==> config.mk <==
export PLATFORM = asap7
export DESIGN_NAME = xy_scan_sequencer
export DESIGN_NICKNAME = d
export VERILOG_FILES = /design/src/rtl/xy_scan_sequencer.sv
export SDC_FILE = /design/constraint.sdc
export NUM_CORES = 1
export LEC_CHECK = 0
export ABC_AREA = 1
export BUFFER_PORTS_ARGS = -buffer_cell BUFx4_ASAP7_75t_R
export CORE_ASPECT_RATIO = 0.75
export CORE_MARGIN = 1
export CORE_UTILIZATION = 55
export CORNER = TC
export DETAILED_ROUTE_END_ITERATION = 8
export PLACE_DENSITY = 0.88
export SLEW_MARGIN = 10
export SYNTH_ARGS = -nofsm -noshare
export SYNTH_HDL_FRONTEND = slang
export SYNTH_SLANG_ARGS = --single-unit
==> constraint.sdc <==
# times in ps, capacitances in fF
create_clock -name i_clk -period 390 [get_ports i_clk]
set_input_delay 39 -clock i_clk [delete_from_list [all_inputs] [get_ports i_clk]]
set_output_delay 39 -clock i_clk [all_outputs]
set_load 5 [all_outputs]
==> src/rtl/xy_scan_sequencer.sv <==
// X/Y image ROM sequencer: draws a (base, len) segment point by point with a per-point dwell,
// blanking the beam across jumps and settle time, for a programmed number of passes.
module xy_scan_sequencer #(
    parameter int unsigned DEPTH    = 1231,
    parameter int unsigned ADDR_W   = $clog2(DEPTH),
    parameter int unsigned DWELL_W  = 8,
    parameter int unsigned REPEAT_W = 4,
    parameter int unsigned SETTLE   = 4
) (
    input  logic                i_clk,
    input  logic                i_rst,
    input  logic                i_req_valid,
    output logic                o_req_ready,
    input  logic [ADDR_W-1:0]   i_req_base,
    input  logic [ADDR_W-1:0]   i_req_len,
    input  logic [DWELL_W-1:0]  i_req_dwell,
    input  logic [REPEAT_W-1:0] i_req_repeat,
    input  logic                i_stop,
    output logic [ADDR_W-1:0]   o_rom_addr,
    output logic                o_blank,
    output logic                o_frame_start,
    output logic                o_done,
    output logic                o_err,
    output logic                o_busy
);

    localparam int unsigned SET_W = (SETTLE > 1) ? $clog2(SETTLE) : 1;
    localparam logic [SET_W-1:0] SET_LOAD = SET_W'(SETTLE - 1);
    localparam logic [ADDR_W:0] DEPTH_W = (ADDR_W + 1)'(DEPTH);

    typedef enum logic [1:0] {StIdle, StSettle, StDraw} state_e;

    state_e              r_state;
    logic [ADDR_W-1:0]   r_addr;
    logic [ADDR_W-1:0]   r_base;
    logic [ADDR_W-1:0]   r_len;
    logic [ADDR_W-1:0]   r_idx;
    logic [DWELL_W-1:0]  r_dwell;
    logic [DWELL_W-1:0]  r_dcnt;
    logic [REPEAT_W-1:0] r_repeat;
    logic [REPEAT_W-1:0] r_passes;
    logic [SET_W-1:0]    r_scnt;
    logic                r_blank;
    logic                r_frame_start;
    logic                r_done;
    logic                r_err;

    logic [ADDR_W:0] w_end;
    logic            w_reject;
    logic            w_last_pt;
    logic            w_final;

    // One extra bit so base + len cannot wrap before the bound check.
    assign w_end     = {1'b0, i_req_base} + {1'b0, i_req_len};
    assign w_reject  = (i_req_len == '0) || (w_end > DEPTH_W);
    assign w_last_pt = (r_idx == r_len - ADDR_W'(1)) && (r_dcnt == '0);
    assign w_final   = (r_repeat != '0) && (r_passes == REPEAT_W'(1));

    always_ff @(posedge i_clk or posedge i_rst) begin
        if (i_rst) begin
            r_state       <= StIdle;
            r_addr        <= '0;
            r_base        <= '0;
            r_len         <= '0;
            r_idx         <= '0;
            r_dwell       <= '0;
            r_dcnt        <= '0;
            r_repeat      <= '0;
            r_passes      <= '0;
            r_scnt        <= '0;
            r_blank       <= 1'b1;
            r_frame_start <= 1'b0;
            r_done        <= 1'b0;
            r_err         <= 1'b0;
        end else begin
            r_frame_start <= 1'b0;
            r_done        <= 1'b0;
            r_err         <= 1'b0;
            // Blank follows DRAW one cycle late to line up with ROM read data.
            r_blank       <= (r_state != StDraw);
            unique case (r_state)
                StIdle: begin
                    if (i_req_valid) begin
                        r_base   <= i_req_base;
                        r_len    <= i_req_len;
                        r_dwell  <= i_req_dwell;
                        r_repeat <= i_req_repeat;
                        if (w_reject) begin
                            r_err <= 1'b1;
                        end else begin
                            r_state  <= StSettle;
                            r_addr   <= i_req_base;
                            r_scnt   <= SET_LOAD;
                            r_passes <= i_req_repeat;
                        end
                    end
                end
                StSettle: begin
                    r_idx <= '0;
                    if (r_scnt == '0) begin
                        r_state       <= StDraw;
                        r_frame_start <= 1'b1;
                        r_dcnt        <= r_dwell;
                    end else begin
                        r_scnt <= r_scnt - SET_W'(1);
                    end
                end
                StDraw: begin
                    if (w_last_pt) begin
                        if (r_repeat != '0) begin
                            r_passes <= r_passes - REPEAT_W'(1);
                        end
                        if (i_stop || w_final) begin
                            r_state <= StIdle;
                            r_done  <= 1'b1;
                        end else begin
                            r_state <= StSettle;
                            r_addr  <= r_base;
                            r_scnt  <= SET_LOAD;
                        end
                    end else if (r_dcnt == '0) begin
                        r_idx  <= r_idx + ADDR_W'(1);
                        r_addr <= r_addr + ADDR_W'(1);
                        r_dcnt <= r_dwell;
                    end else begin
                        r_dcnt <= r_dcnt - DWELL_W'(1);
                    end
                end
                default: r_state <= StIdle;
            endcase
        end
    end

    assign o_req_ready   = (r_state == StIdle) && !i_rst;
    assign o_busy        = (r_state != StIdle);
    assign o_rom_addr    = r_addr;
    assign o_blank       = r_blank;
    assign o_frame_start = r_frame_start;
    assign o_done        = r_done;
    assign o_err         = r_err;

endmodule

# Word level (Yosys, flattened, before mapping)
# Index checks and enable logic that the tools add are counted.
# classes
n_mux	38
magnitude_cmp	1
addsub	7
shifts	0
eq_ne	16
bitwise	0
reduce_logical	22
mul	0
n_div	0
# ops
operator	count
two-way mux 11 bit	7
one-hot mux 11 bit (2 select lines)	2
two-way mux 8 bit	3
adder 11 x 1 -> 11 bit, second input constant	2
inequality test 2 bit, second input constant	10
two-way mux 2 bit	9
two-way mux 4 bit	4
one-hot mux 8 bit (2 select lines)	1
adder 11 x 11 -> 12 bit	1
> comparator 12 x 11 -> 1 bit, second input constant	1
one-hot mux 2 bit (3 select lines)	2
equality test 11 bit	1
logical NOT 11 bit	1
subtractor 11 x 1 -> 11 bit, second input constant	1
AND reduction 5 bit	2
two-way mux 1 bit	9
logical NOT 8 bit	1
one-hot mux 4 bit (2 select lines)	1
subtractor 8 x 1 -> 8 bit, second input constant	1
inequality test 3 bit, second input constant	2
AND reduction 3 bit	2
AND reduction 6 bit	1
nonzero test 2 bit	3
equality test 4 x 1 -> 1 bit, second input constant	1
other kinds (12)	16
# word_totals
input_bits	38
latchBits	0
mem_bits_ro	0
output_inout_bits	17
reg_bits	76
mem_count	0
elab_cells	98
ramBits	0

# Longest topological paths before layout
# Gate-level depths: netlist of run 1.
# depth
depth_word	6
mapped_depth	15
ltp_nobuf	15

# Worst setup path after synthesis of run 1
# OpenSTA, ideal clock, no wires.
# synth_timing
path_kind	register -> register
from	register r_len[0]
to	register r_idx[2]
slack_ps	-30.7
path_buffers	1
path_stages_with_launch	15
period_less_slack_ps	420.7
t_arrival_ps	396.7
t_required_ps	366.0
setup_ps	24.0
path_cell_list	DFFASRHQNx1 NAND3x2 NOR3x2 INVx1 OAI21x1 NAND2x1 XOR2x1 NAND2x1 OR2x2 OAI21x1 NOR2x2 NOR2x2 BUFx6f NAND2x1 OAI21x1
# synth_between
elab_chain_len	5
# synth_rtl
item	line	source
start: declaration	36	logic [ADDR_W-1:0] r_len;
start signal: assignment	85	r_len <= i_req_len;
subtractor 11 x 1 -> 11 bit	56	assign w_last_pt = (r_idx == r_len - ADDR_W'(1)) && (r_dcnt == '0);
equality test 11 bit	56	
logical AND 1 bit	56	
inequality test 2 bit (no source line)	--	
AND reduction 3 bit (no source line)	--	
end signal: assignment	122	r_idx <= r_idx + ADDR_W'(1);
end: declaration	37	logic [ADDR_W-1:0] r_idx;
# Every way passes these cells.
# A chain may end at the register's enable or synchronous reset.

# Worst setup path in the final report of run 1
# layout_timing
from	register r_len[1]
to	register r_idx[1]
# Same word-level chain as after synthesis.

==> results.sh, run 1 <==
export IMPL_vias=6081
export IMPL_grt_overflow_total=0
export IMPL_crit_path_end_kind="register"
export IMPL_layout_setup_ws_ps=-20.1
export IMPL_num_antenna_cells=0
export IMPL_grt_max_degree=56
export IMPL_cp_required_ps=436
export IMPL_ys_seq_area_share_pct=34.8
export IMPL_initial_core_util_pct=55.8
export IMPL_r2r_slack_ps=-20
export IMPL_drc=0
export IMPL_synth_area_leaders="DFFASRHQNx1, NOR2x1, OAI21x1"
export IMPL_cts_root_buf="BUFx4"
export IMPL_synth_simple_gate_area_share_pct=28.8
export IMPL_io_pins=55
export IMPL_maxCapViolations=0
export IMPL_cp_max_fo=4
export IMPL_synth_compound_area_share_pct=20.2
export IMPL_avgSynthCellArea_sq_um=0.130
export IMPL_setup_viol=36
export IMPL_hold_class="in -> reg"
export IMPL_period_needed_ps=410
export IMPL_worstHoldStart="i_req_base[0]"
export IMPL_slew_viol_final=0
export IMPL_r2r_start="r_len[1]"
export IMPL_worstRegToRegCells=14
export IMPL_final_cells=919
export IMPL_final_nets=874
export IMPL_ir_drop_mv=2.07
export IMPL_syn_to_final_growth_pct=22.8
export IMPL_leakage_uw=0.0966
export IMPL_synth_comb_area_leader="simple AND/OR/NAND/NOR gates"
export IMPL_wl_m3_um=878
export IMPL_clk_pin_slew_ps=25
export IMPL_place_ws_ps=-16.7
export IMPL_seq_area_sq_um=28.8
export IMPL_yosys_cell_types_count=33
export IMPL_maxSlewHeadroom_pct=44.1
export IMPL_synth_top_cell_area_share_pct=34.8
export IMPL_fin_area_sq_um=102
export IMPL_drt_iter0_drc=94
export IMPL_track_usage_pct=10.2
export IMPL_grt_pass1_wl_mm=2.72
export IMPL_multi_input_area_sq_um=49.2
export IMPL_grt_pass1_vias=5672
export IMPL_place_area_sq_um=96.7
export IMPL_ant_nets=0
export IMPL_async_flop_share_pct=100
export IMPL_max_freq_mhz=2440
export IMPL_dp_cells=870
export IMPL_viasPerCell=6.62
export IMPL_cts_max_path_buffers=2
export IMPL_ys_warnings_count=1
export IMPL_wl_m4_um=185
export IMPL_portBuffers=54
export IMPL_synthCells=639
export IMPL_hold_depth=2
export IMPL_die_area_sq_um=204
export IMPL_crit_chain="NAND3x2, NOR3x2, BUFx3, INVx2, OAI21x1, NAND2x1, XOR2x1, NAND2x1, OR2x2, OAI21x1, NOR2x2, BUFx6f, AO21x1, AOI21x1"
export IMPL_ys_flop_type="DFFASRHQNx1"
export IMPL_wire_per_inst_um=1.84
export IMPL_max_slew_worst_pin_slew_ps=179
export IMPL_critPathBufInv=3
export IMPL_start_kind="register"
export IMPL_clock_sinks=76
export IMPL_path_class="reg -> reg"
export IMPL_die_x_um=16.2
export IMPL_core_sq_um=148
export IMPL_rsz0062_at_grt="true"
export IMPL_synth_top_area_cell="DFFASRHQNx1"
export IMPL_netlist_area_sq_um=82.8
export IMPL_max_stage_delay_ps=75
export IMPL_gp_congestion=0.562
export IMPL_power_per_cell_area_nw_per_um2=3820
export IMPL_fin_crit_sh_pct=105
export IMPL_cts_buffers=9
export IMPL_crit_arrival_ps=456
export IMPL_htree_levels=3
export IMPL_holdPathEnd="r_base[0]"
export IMPL_clock_latency_ps=66
export IMPL_timing_rr_end="r_idx[1]"
export IMPL_synth_fa_ha_area_share_pct=0.317
export IMPL_die_h_um=12.6
export IMPL_cp_slowest_cell="DFFASRHQNx1"
export IMPL_nFillCells=696
export IMPL_final_hold_violation_count=0
export IMPL_drive_gt1_share_pct=29.1
export IMPL_hold_worst_slack_ps=3.86
export IMPL_rows=39
export IMPL_ys_ff_latch=76
export IMPL_cpLargestDelayFamily="simple AND/OR/NAND/NOR gates"
export IMPL_dp_hpwl_mm=1.29
export IMPL_status="finished with violations"
export IMPL_synth_xor_area_share_pct=9.31
export IMPL_wl_m2_um=575
export IMPL_tritoncts="done"
export IMPL_fin_skew_ps=5.06
export IMPL_first_pass_iters=2
export IMPL_violations="negative setup slack"
export IMPL_drt_total_wl_mm=1.69
[stage by stage]
stage	power (uW)	utilization (%)	TNS [ps]
final	388	68.5	-317
after global routing	400	68.5	-807
after CTS	389	67.4	-176
after detailed placement	241	65.2	-172
after global placement	239	65.2	-22.6
after floorplan	221	-	-462
[placed cells by master (no fill, tap or decap), types with 40 or more instances in the layout]
master       netlist  layout
BUFx4              0      63
TIEHIx1            1      76
OAI21x1           63      63
AO21x1            61      61
NAND2x1           72      69
DFFASRHQNx1       76      76
XOR2x2            40      40
BUFx3              2      42
NOR2x1           101      98
INVx1             86      83
[sequential cells by signal, indices dropped and copies added, names as in the netlist, 4 cells and up]
register / flops
r_repeat: 4
r_idx: 11
r_dcnt: 8
r_passes: 4
r_len: 11
r_base: 11
r_dwell: 8
o_rom_addr: 11
[routing by layer]
metal	GRT usage (%)	part of all wire, %	vias up
M1	-	-	2352
M2	23.5	34	3284
M3	21.0	52	390
M4	2.50	11	55
M5	2.79	3.0	0
M6	0	0	0
M7	0	0	-
[Yosys cell counts, drive strengths merged (3+ instances only)]
cell and instances:
NOR2 103, INV 88, DFFASRHQN 76, NAND2 72, OAI21 63, AO21 61, XOR2 41, AOI21 20
BUF 20, AND2 18, NAND3 14, AND3 11, NOR3 10, OA21 10, XNOR2 7, OR3 6
AND4 4, OR2 3
[worst register-to-register path, stage by stage, from the launching register on]
cell         delay (ps)
DFFASRHQNx1          75
NAND3x2              35
NOR3x2               27
BUFx3                25
INVx2                 7
OAI21x1              11
NAND2x1              19
XOR2x1               26
NAND2x1              13
OR2x2                26
OAI21x1              30
NOR2x2               30
BUFx6f               25
AO21x1               27
AOI21x1              15
[power breakdown]
| group | internal [uW] | total, uW | switching (uW) | leakage, uW |
|---|---|---|---|---|
| Clock | 68.9 | 150 | 80.7 | 0.00201 |
| Combinational | 31.4 | 71.3 | 39.9 | 0.0808 |
| Sequential | 167 | 167 | 0 | 0.0138 |
| Total | 268 | 388 | 121 | 0.0966 |
[cell families (layout without fill, tap and decap cells)]
| kind of cell | after synthesis | after routing |
|---|---|---|
| buf+inv | 108 | 233 |
| fa+ha+maj | 2 | 2 |
| compound gates | 159 | 159 |
| flops | 76 | 76 |
| other cells | 1 | 76 |
| simple gates | 245 | 247 |
| xor+xnor | 48 | 48 |
[area by class of cell]
cell class / count / share of cell area, %
inverter: 88 / 3.86
multi-input combinational: 456 / 48.4
tap: 78 / 2.24
clock inverter: 3 / 0.229
tie: 76 / 3.27
clock buffer: 13 / 1.42
timing repair buffer: 129 / 12.3
sequential: 76 / 28.3
[how the worst max path moves through the flow]
stage	from	slack [ps]	end	cells past startpoint
floorplan	r_len[0]	-26	r_idx[2]	14
global placement	r_len[2]	-6	r_idx[8]	13
detailed placement	r_len[2]	-17	r_idx[8]	13
CTS	r_len[2]	-14	r_idx[6]	13
global route	r_len[1]	-32	r_idx[1]	14
finish	r_len[1]	-20	r_idx[1]	14
[timing repair]
item,4_1_cts,5_1_grt
endpoints found under the setup margin,35,38
cloned,1,2
endpoints found under the hold margin,12,12
hold buffers,12,8
setup buffers,4,7
gates resized for setup,4,10
pin swaps,6,17
Power figures use the tool's default switching activity.
==> inputs of run 2 (changes only) <==
ABC_AREA = unset   (was 1)
CORE_UTILIZATION = 54   (was 55)
PLACE_DENSITY = 0.87   (was 0.88)
==> run 2 against run 1 <==
Against the previous run:
- the flow still finishes with violations (negative setup slack)
- sequential share of layout area is 2.3 points higher
- non-clock buffer count is 14 higher
- flip-flop and latch count stayed put
- total power grew to 3.6 times the previous value
- clock skew is 0.23 ps lower
- critical endpoint is now r_idx[7]
- largest power group is now combinational cells
==> results.sh, run 2 <==
export IMPL_path_class="reg -> reg"
export IMPL_p_comb_share_pct=58.8
export IMPL_max_slew_worst_pin_slew_ps=141
export IMPL_initial_core_util_pct=54.9
export IMPL_rows=37
export IMPL_fin_crit_sh_pct=106
export IMPL_start_kind="register"
export IMPL_cp_startpoint="r_len[1]"
export IMPL_grt_pass1_wl_mm=2.65
export IMPL_crit_arrival_ps=462
export IMPL_hold_class="in -> reg"
export IMPL_share_seq_of_total_power_pct=30.7
export IMPL_vias=6115
export IMPL_yosys_cell_types_count=37
export IMPL_syn_to_final_growth_pct=27.5
export IMPL_final_util_pct=70.0
export IMPL_rsz0062_at_grt="true"
export IMPL_ant_nets=0
export IMPL_io_pins=55
export IMPL_max_stage_delay_ps=67
export IMPL_crit_path_end_kind="register"
export IMPL_die_area_sq_um=188
export IMPL_cp_slowest_cell="DFFASRHQNx1"
export IMPL_async_flop_share_pct=100
export IMPL_ys_flop_type="DFFASRHQNx1"
export IMPL_r2r_start="r_len[1]"
export IMPL_maxSlewHeadroom_pct=55.9
export IMPL_sw_frac_of_total_pct=40.4
export IMPL_cpLargestDelayFamily="simple AND/OR/NAND/NOR gates"
export IMPL_leakage_uw=0.0722
export IMPL_drive_gt1_share_pct=42.9
export IMPL_cts_max_path_buffers=2
export IMPL_netlist_area_sq_um=73.7
export IMPL_cp_max_fo=7
export IMPL_fin_skew_ps=4.83
export IMPL_clock_sinks=76
export IMPL_place_area_sq_um=88.7
export IMPL_final_cells=822
export IMPL_tritoncts="done"
export IMPL_ir_drop_mv=5.21
export IMPL_avgSynthCellArea_sq_um=0.137
export IMPL_drt_iter0_drc=189
export IMPL_ys_ff_latch=76
export IMPL_portBuffers=54
export IMPL_worstHoldStart="i_req_len[10]"
export IMPL_synth_top_area_cell="DFFASRHQNx1"
export IMPL_status="finished with violations"
export IMPL_period_needed_ps=412
export IMPL_maxCapViolations=0
export IMPL_gp_congestion=0.594
export IMPL_internal_power_uw=845
export IMPL_grt_max_degree=46
export IMPL_clock_latency_ps=67
export IMPL_p_sw_uw=572
export IMPL_track_usage_pct=10.9
export IMPL_drc=0
export IMPL_cts_buffers=9
export IMPL_wire_per_inst_um=2.04
export IMPL_crit_chain="AND4x2, AND4x1, AOI221x1, AND5x2, AO211x2, OR3x1, BUFx3, OR4x1, NAND2x1, AND3x1"
export IMPL_num_antenna_cells=0
export IMPL_critPathBufInv=1
export IMPL_htree_levels=3
export IMPL_grt_pass1_vias=5426
export IMPL_cts_root_buf="BUFx4"
export IMPL_die_h_um=12.1
export IMPL_drt_total_wl_mm=1.68
export IMPL_ys_warnings_count=1
export IMPL_first_pass_iters=4
export IMPL_power_per_cell_area_nw_per_um2=15100
export IMPL_nFillCells=598
export IMPL_slew_viol_final=0
export IMPL_synth_most_common_cell="DFFASRHQNx1"
export IMPL_p_clk_share_pct=10.5
export IMPL_violations="negative setup slack"
export IMPL_ys_seq_area_share_pct=39.1
export IMPL_viasPerCell=7.44
export IMPL_grt_overflow_total=0
export IMPL_finalSetupTns_ps=-364
export IMPL_synthTopCellsByCount="DFFASRHQNx1, INVx1, OA21x2"
export IMPL_final_nets=781
export IMPL_layout_setup_ws_ps=-22.1
export IMPL_setup_viol=24
export IMPL_synth_top_cell_area_share_pct=39.1
export IMPL_synthCells=538
export IMPL_max_freq_mhz=2430
export IMPL_fin_area_sq_um=94.1
export IMPL_clk_pin_slew_ps=28
export IMPL_final_hold_violation_count=0
export IMPL_dp_cells=777
export IMPL_die_x_um=15.5
export IMPL_final_cell_mix="DFFASRHQNx1, TIEHIx1, BUFx3"
export IMPL_synth_area_leaders="DFFASRHQNx1, OA21x2, AO21x1"
export IMPL_cp_required_ps=440
export IMPL_dp_hpwl_mm=1.23
export IMPL_core_sq_um=134
==> run 2: cell type report <==
class	count	area (sq um)	share of cell area, %
clock buffers	9	0.919	0.977
clock inverters	7	1.14	1.21
inverters	57	2.52	2.68
multi-input cells	380	41.7	44.4
flip-flops and latches	76	28.8	30.6
well taps	74	2.16	2.29
tie cells	76	3.32	3.53
repair buffers	143	13.5	14.3
==> run 2: per-stage QoR <==
stage / hold slack [ps] / power, uW / setup slack, ps
floorplan: 49.7 / 1040 / -44.5
global placement: 59.7 / 1210 / -14.4
detailed placement: 61.2 / 1220 / -26.7
CTS: 0.0671 / 1390 / -18.0
global route: 0.0387 / 1460 / -26.5
finish: 3.90 / 1420 / -22.1
==> run 2: path summary, 6_finish.rpt <==
check / to / slack (ps) / cells past startpoint
worst max-delay path: r_idx[7] / -22 / 10
max in group asynchronous: o_rom_addr[0] / 268 / 3
min in group asynchronous: r_dwell[7] / 10 / 2
worst min register to register: o_rom_addr[2] / 60 / 1
worst max register to register: r_idx[7] / -22 / 10
worst min-delay path: r_len[10] / 4 / 2
==> run 2: what timing repair did <==
| action | 4_1_cts | 5_1_grt |
|---|---|---|
| hold buffers | 12 | 5 |
| endpoints found under the setup margin | 30 | 29 |
| gates resized for setup | 13 | 4 |
| setup buffers | 4 | 6 |
| pin swaps | 14 | 11 |
| endpoints found under the hold margin | 12 | 5 |
| gates cloned | 1 | 1 |
==> run 2: logic make-up (layout without fill, tap and decap cells) <==
family / count (synthesis) / in the layout / share of synthesized area, %
compound gates: 167 / 167 / 24.7
xor+xnor: 33 / 33 / 7.20
fa+ha+maj: 6 / 6 / 1.07
buf+inv: 83 / 216 / 6.09
flops: 76 / 76 / 39.1
other cells: 1 / 76 / 0.0593
simple gates: 172 / 174 / 21.8
==> run 2: worst register-to-register path: cells and delay by family, from the launching register on <==
family                 cells  stage delay, ps
buffers and inverters      1              23
and+or+nand+nor            7             253
DFF                        1              67
AOI/OAI and AO/OA          2              51
==> run 2: routing by layer <==
layer / GRT usage, % / part of all wire (%) / routed length (um)
M7: 0 / 0 / 0
M5: 1.73 / 1.5 / 25
M2: 26.3 / 35 / 585
M3: 21.7 / 49 / 830
M6: 0 / 0 / 0
M4: 3.44 / 14 / 237
==> run 2: power groups by stage <==
stage / logic [uW] / clock network (uW) / registers, uW
after floorplan: 599 / 0 / 445
after global placement: 768 / 0 / 438
after detailed placement: 780 / 0 / 441
after CTS: 809 / 150 / 434
after global routing: 864 / 157 / 440
final: 833 / 149 / 435
==> inputs of run 3 (changes only) <==
CORE_UTILIZATION = 56   (was 54)
TNS_END_PERCENT = 100   (was unset)
clock period = 460 ps   (was 390 ps; I/O delays follow)
==> run 3 against run 2 <==
Against the previous run:
- the run now ends clean
- first-iteration DRC count is 9.0% lower
- non-clock buffer count shrank 64
- critical path depth is 1 higher
- largest power group unchanged
- critical endpoint is now r_idx[5]
- total power down 21%
- clock power is 12% lower
- combinational power shrank 27%
- sequential power shrank 13%
==> results.sh, run 3 (synthesis gave the netlist of run 2 again) <==
export IMPL_grt_pass1_vias=5140
export IMPL_num_antenna_cells=0
export IMPL_slew_viol_final=0
export IMPL_cp_required_ps=506
export IMPL_portBuffers=54
export IMPL_fin_skew_ps=4.60
export IMPL_syn_to_final_growth_pct=17.7
export IMPL_fin_crit_sh_pct=98.4
export IMPL_setup_viol=0
export IMPL_critPathBufInv=2
export IMPL_r2r_start="r_len[0]"
export IMPL_viasPerCell=7.46
export IMPL_start_kind="register"
export IMPL_ant_nets=0
export IMPL_max_freq_mhz=2210
export IMPL_die_h_um=11.9
export IMPL_io_pins=55
export IMPL_wire_per_inst_um=2.03
export IMPL_crit_arrival_ps=499
export IMPL_worstRegToRegCells=11
export IMPL_drc=0
export IMPL_drive_gt1_share_pct=36.7
export IMPL_r2r_slack_ps=7
export IMPL_maxCapViolations=0
export IMPL_rsz0062_at_grt="false"
export IMPL_period_needed_ps=453
export IMPL_final_nets=715
export IMPL_cp_slowest_cell="DFFASRHQNx1"
export IMPL_grt_max_degree=60
export IMPL_rows=36
export IMPL_max_slew_worst_pin_slew_ps=189
export IMPL_finalSetupTns_ps=0
export IMPL_hold_worst_slack_ps=2.09
export IMPL_first_pass_iters=4
export IMPL_clock_latency_ps=64
export IMPL_drt_total_wl_mm=1.53
export IMPL_ir_drop_mv=3.62
export IMPL_die_area_sq_um=182
export IMPL_cts_root_buf="BUFx4"
export IMPL_final_cell_mix="DFFASRHQNx1, TIEHIx1, BUFx4"
export IMPL_grt_pass1_wl_mm=2.45
export IMPL_track_usage_pct=10.4
export IMPL_htree_levels=3
export IMPL_vias=5619
export IMPL_final_hold_violation_count=0
export IMPL_power_per_cell_area_nw_per_um2=12900
export IMPL_cts_buffers=9
export IMPL_core_sq_um=128
export IMPL_clk_pin_slew_ps=26
export IMPL_clock_sinks=76
export IMPL_dp_hpwl_mm=1.18
export IMPL_cts_max_path_buffers=2
export IMPL_die_x_um=15.3
export IMPL_leakage_uw=0.0618
export IMPL_crit_chain="AND4x2, BUFx3, XNOR2x2, AND2x2, AND5x2, AO211x2, OR3x1, BUFx3, OR2x2, XOR2x2, AND2x2"
export IMPL_cp_max_fo=9
export IMPL_gp_congestion=0.601
export IMPL_hold_class="in -> async"
export IMPL_max_stage_delay_ps=73
export IMPL_cpLargestDelayFamily="simple AND/OR/NAND/NOR gates"
export IMPL_grt_overflow_total=0
export IMPL_initial_core_util_pct=57.6
export IMPL_crit_path_end_kind="register"
export IMPL_tritoncts="done"
export IMPL_timing_rr_end="r_idx[5]"
export IMPL_holdBufCountCts=0
export IMPL_maxSlewHeadroom_pct=40.8
export IMPL_status="finished, final reports clean"
export IMPL_path_class="reg -> reg"
export IMPL_drt_iter0_drc=172
-- run 3: cell count changes in the layout (fill, tap and decap cells not counted), sizes merged --
cell     before  now
NAND2        46   45
INV          62   60
OR2          16   15
CKINVDC       2    1
BUF         152   90
-- run 3: power breakdown --
| group | total [uW] | switching, uW | internal (uW) |
|---|---|---|---|
| registers | 380 | 74.4 | 306 |
| clock network | 131 | 72.9 | 57.9 |
| logic | 612 | 303 | 310 |
| total | 1120 | 450 | 673 |
-- run 3: per-stage QoR --
step                instances  power, uW  setup slack, ps  utilization, %  area [sq um]
floorplan                 613        881             4.66               -          77.0
global placement          736        974             15.1            66.1          84.7
detailed placement        736        987             3.93            66.1          84.7
CTS                       751       1110             3.69            67.6          86.6
global route              753       1160            0.835            67.8          86.8
finish                    753       1120             7.34            67.8          86.8
-- run 3: worst max path at each step --
stage,endpoint,depth (start not counted),from
final,r_idx[5],11,r_len[0]
after floorplan,r_idx[9],11,r_len[1]
after CTS,r_idx[5],11,r_len[3]
after global placement,o_rom_addr[9],10,r_len[1]
after detailed placement,o_rom_addr[10],9,r_len[3]
after global routing,r_idx[5],11,r_len[0]
-- run 3: layer usage --
| metal | vias to the layer above | global-route usage (%) | wire, um |
|---|---|---|---|
| M3 | 398 | 20.9 | 747 |
| M7 | - | 0 | 0 |
| M5 | 0 | 2.09 | 33 |
| M4 | 38 | 3.11 | 204 |
| M6 | 0 | 0 | 0 |
| M1 | 2093 | - | - |
| M2 | 3090 | 24.8 | 543 |
-- run 3: timing repair --
action,in CTS,in global routing
setup buffers,0,2
endpoints found under the setup margin,0,11
resized for setup,0,2
-- run 3: final cells by class --
class / instances / area [sq um]
clock inverter: 4 / 0.569
sequential: 76 / 28.8
fill: 612 / 41.3
multi-input combinational: 378 / 40.5
clock buffer: 11 / 1.33
tap: 72 / 2.10
tie: 76 / 3.32
inverter: 57 / 2.51
timing repair buffer: 79 / 7.70
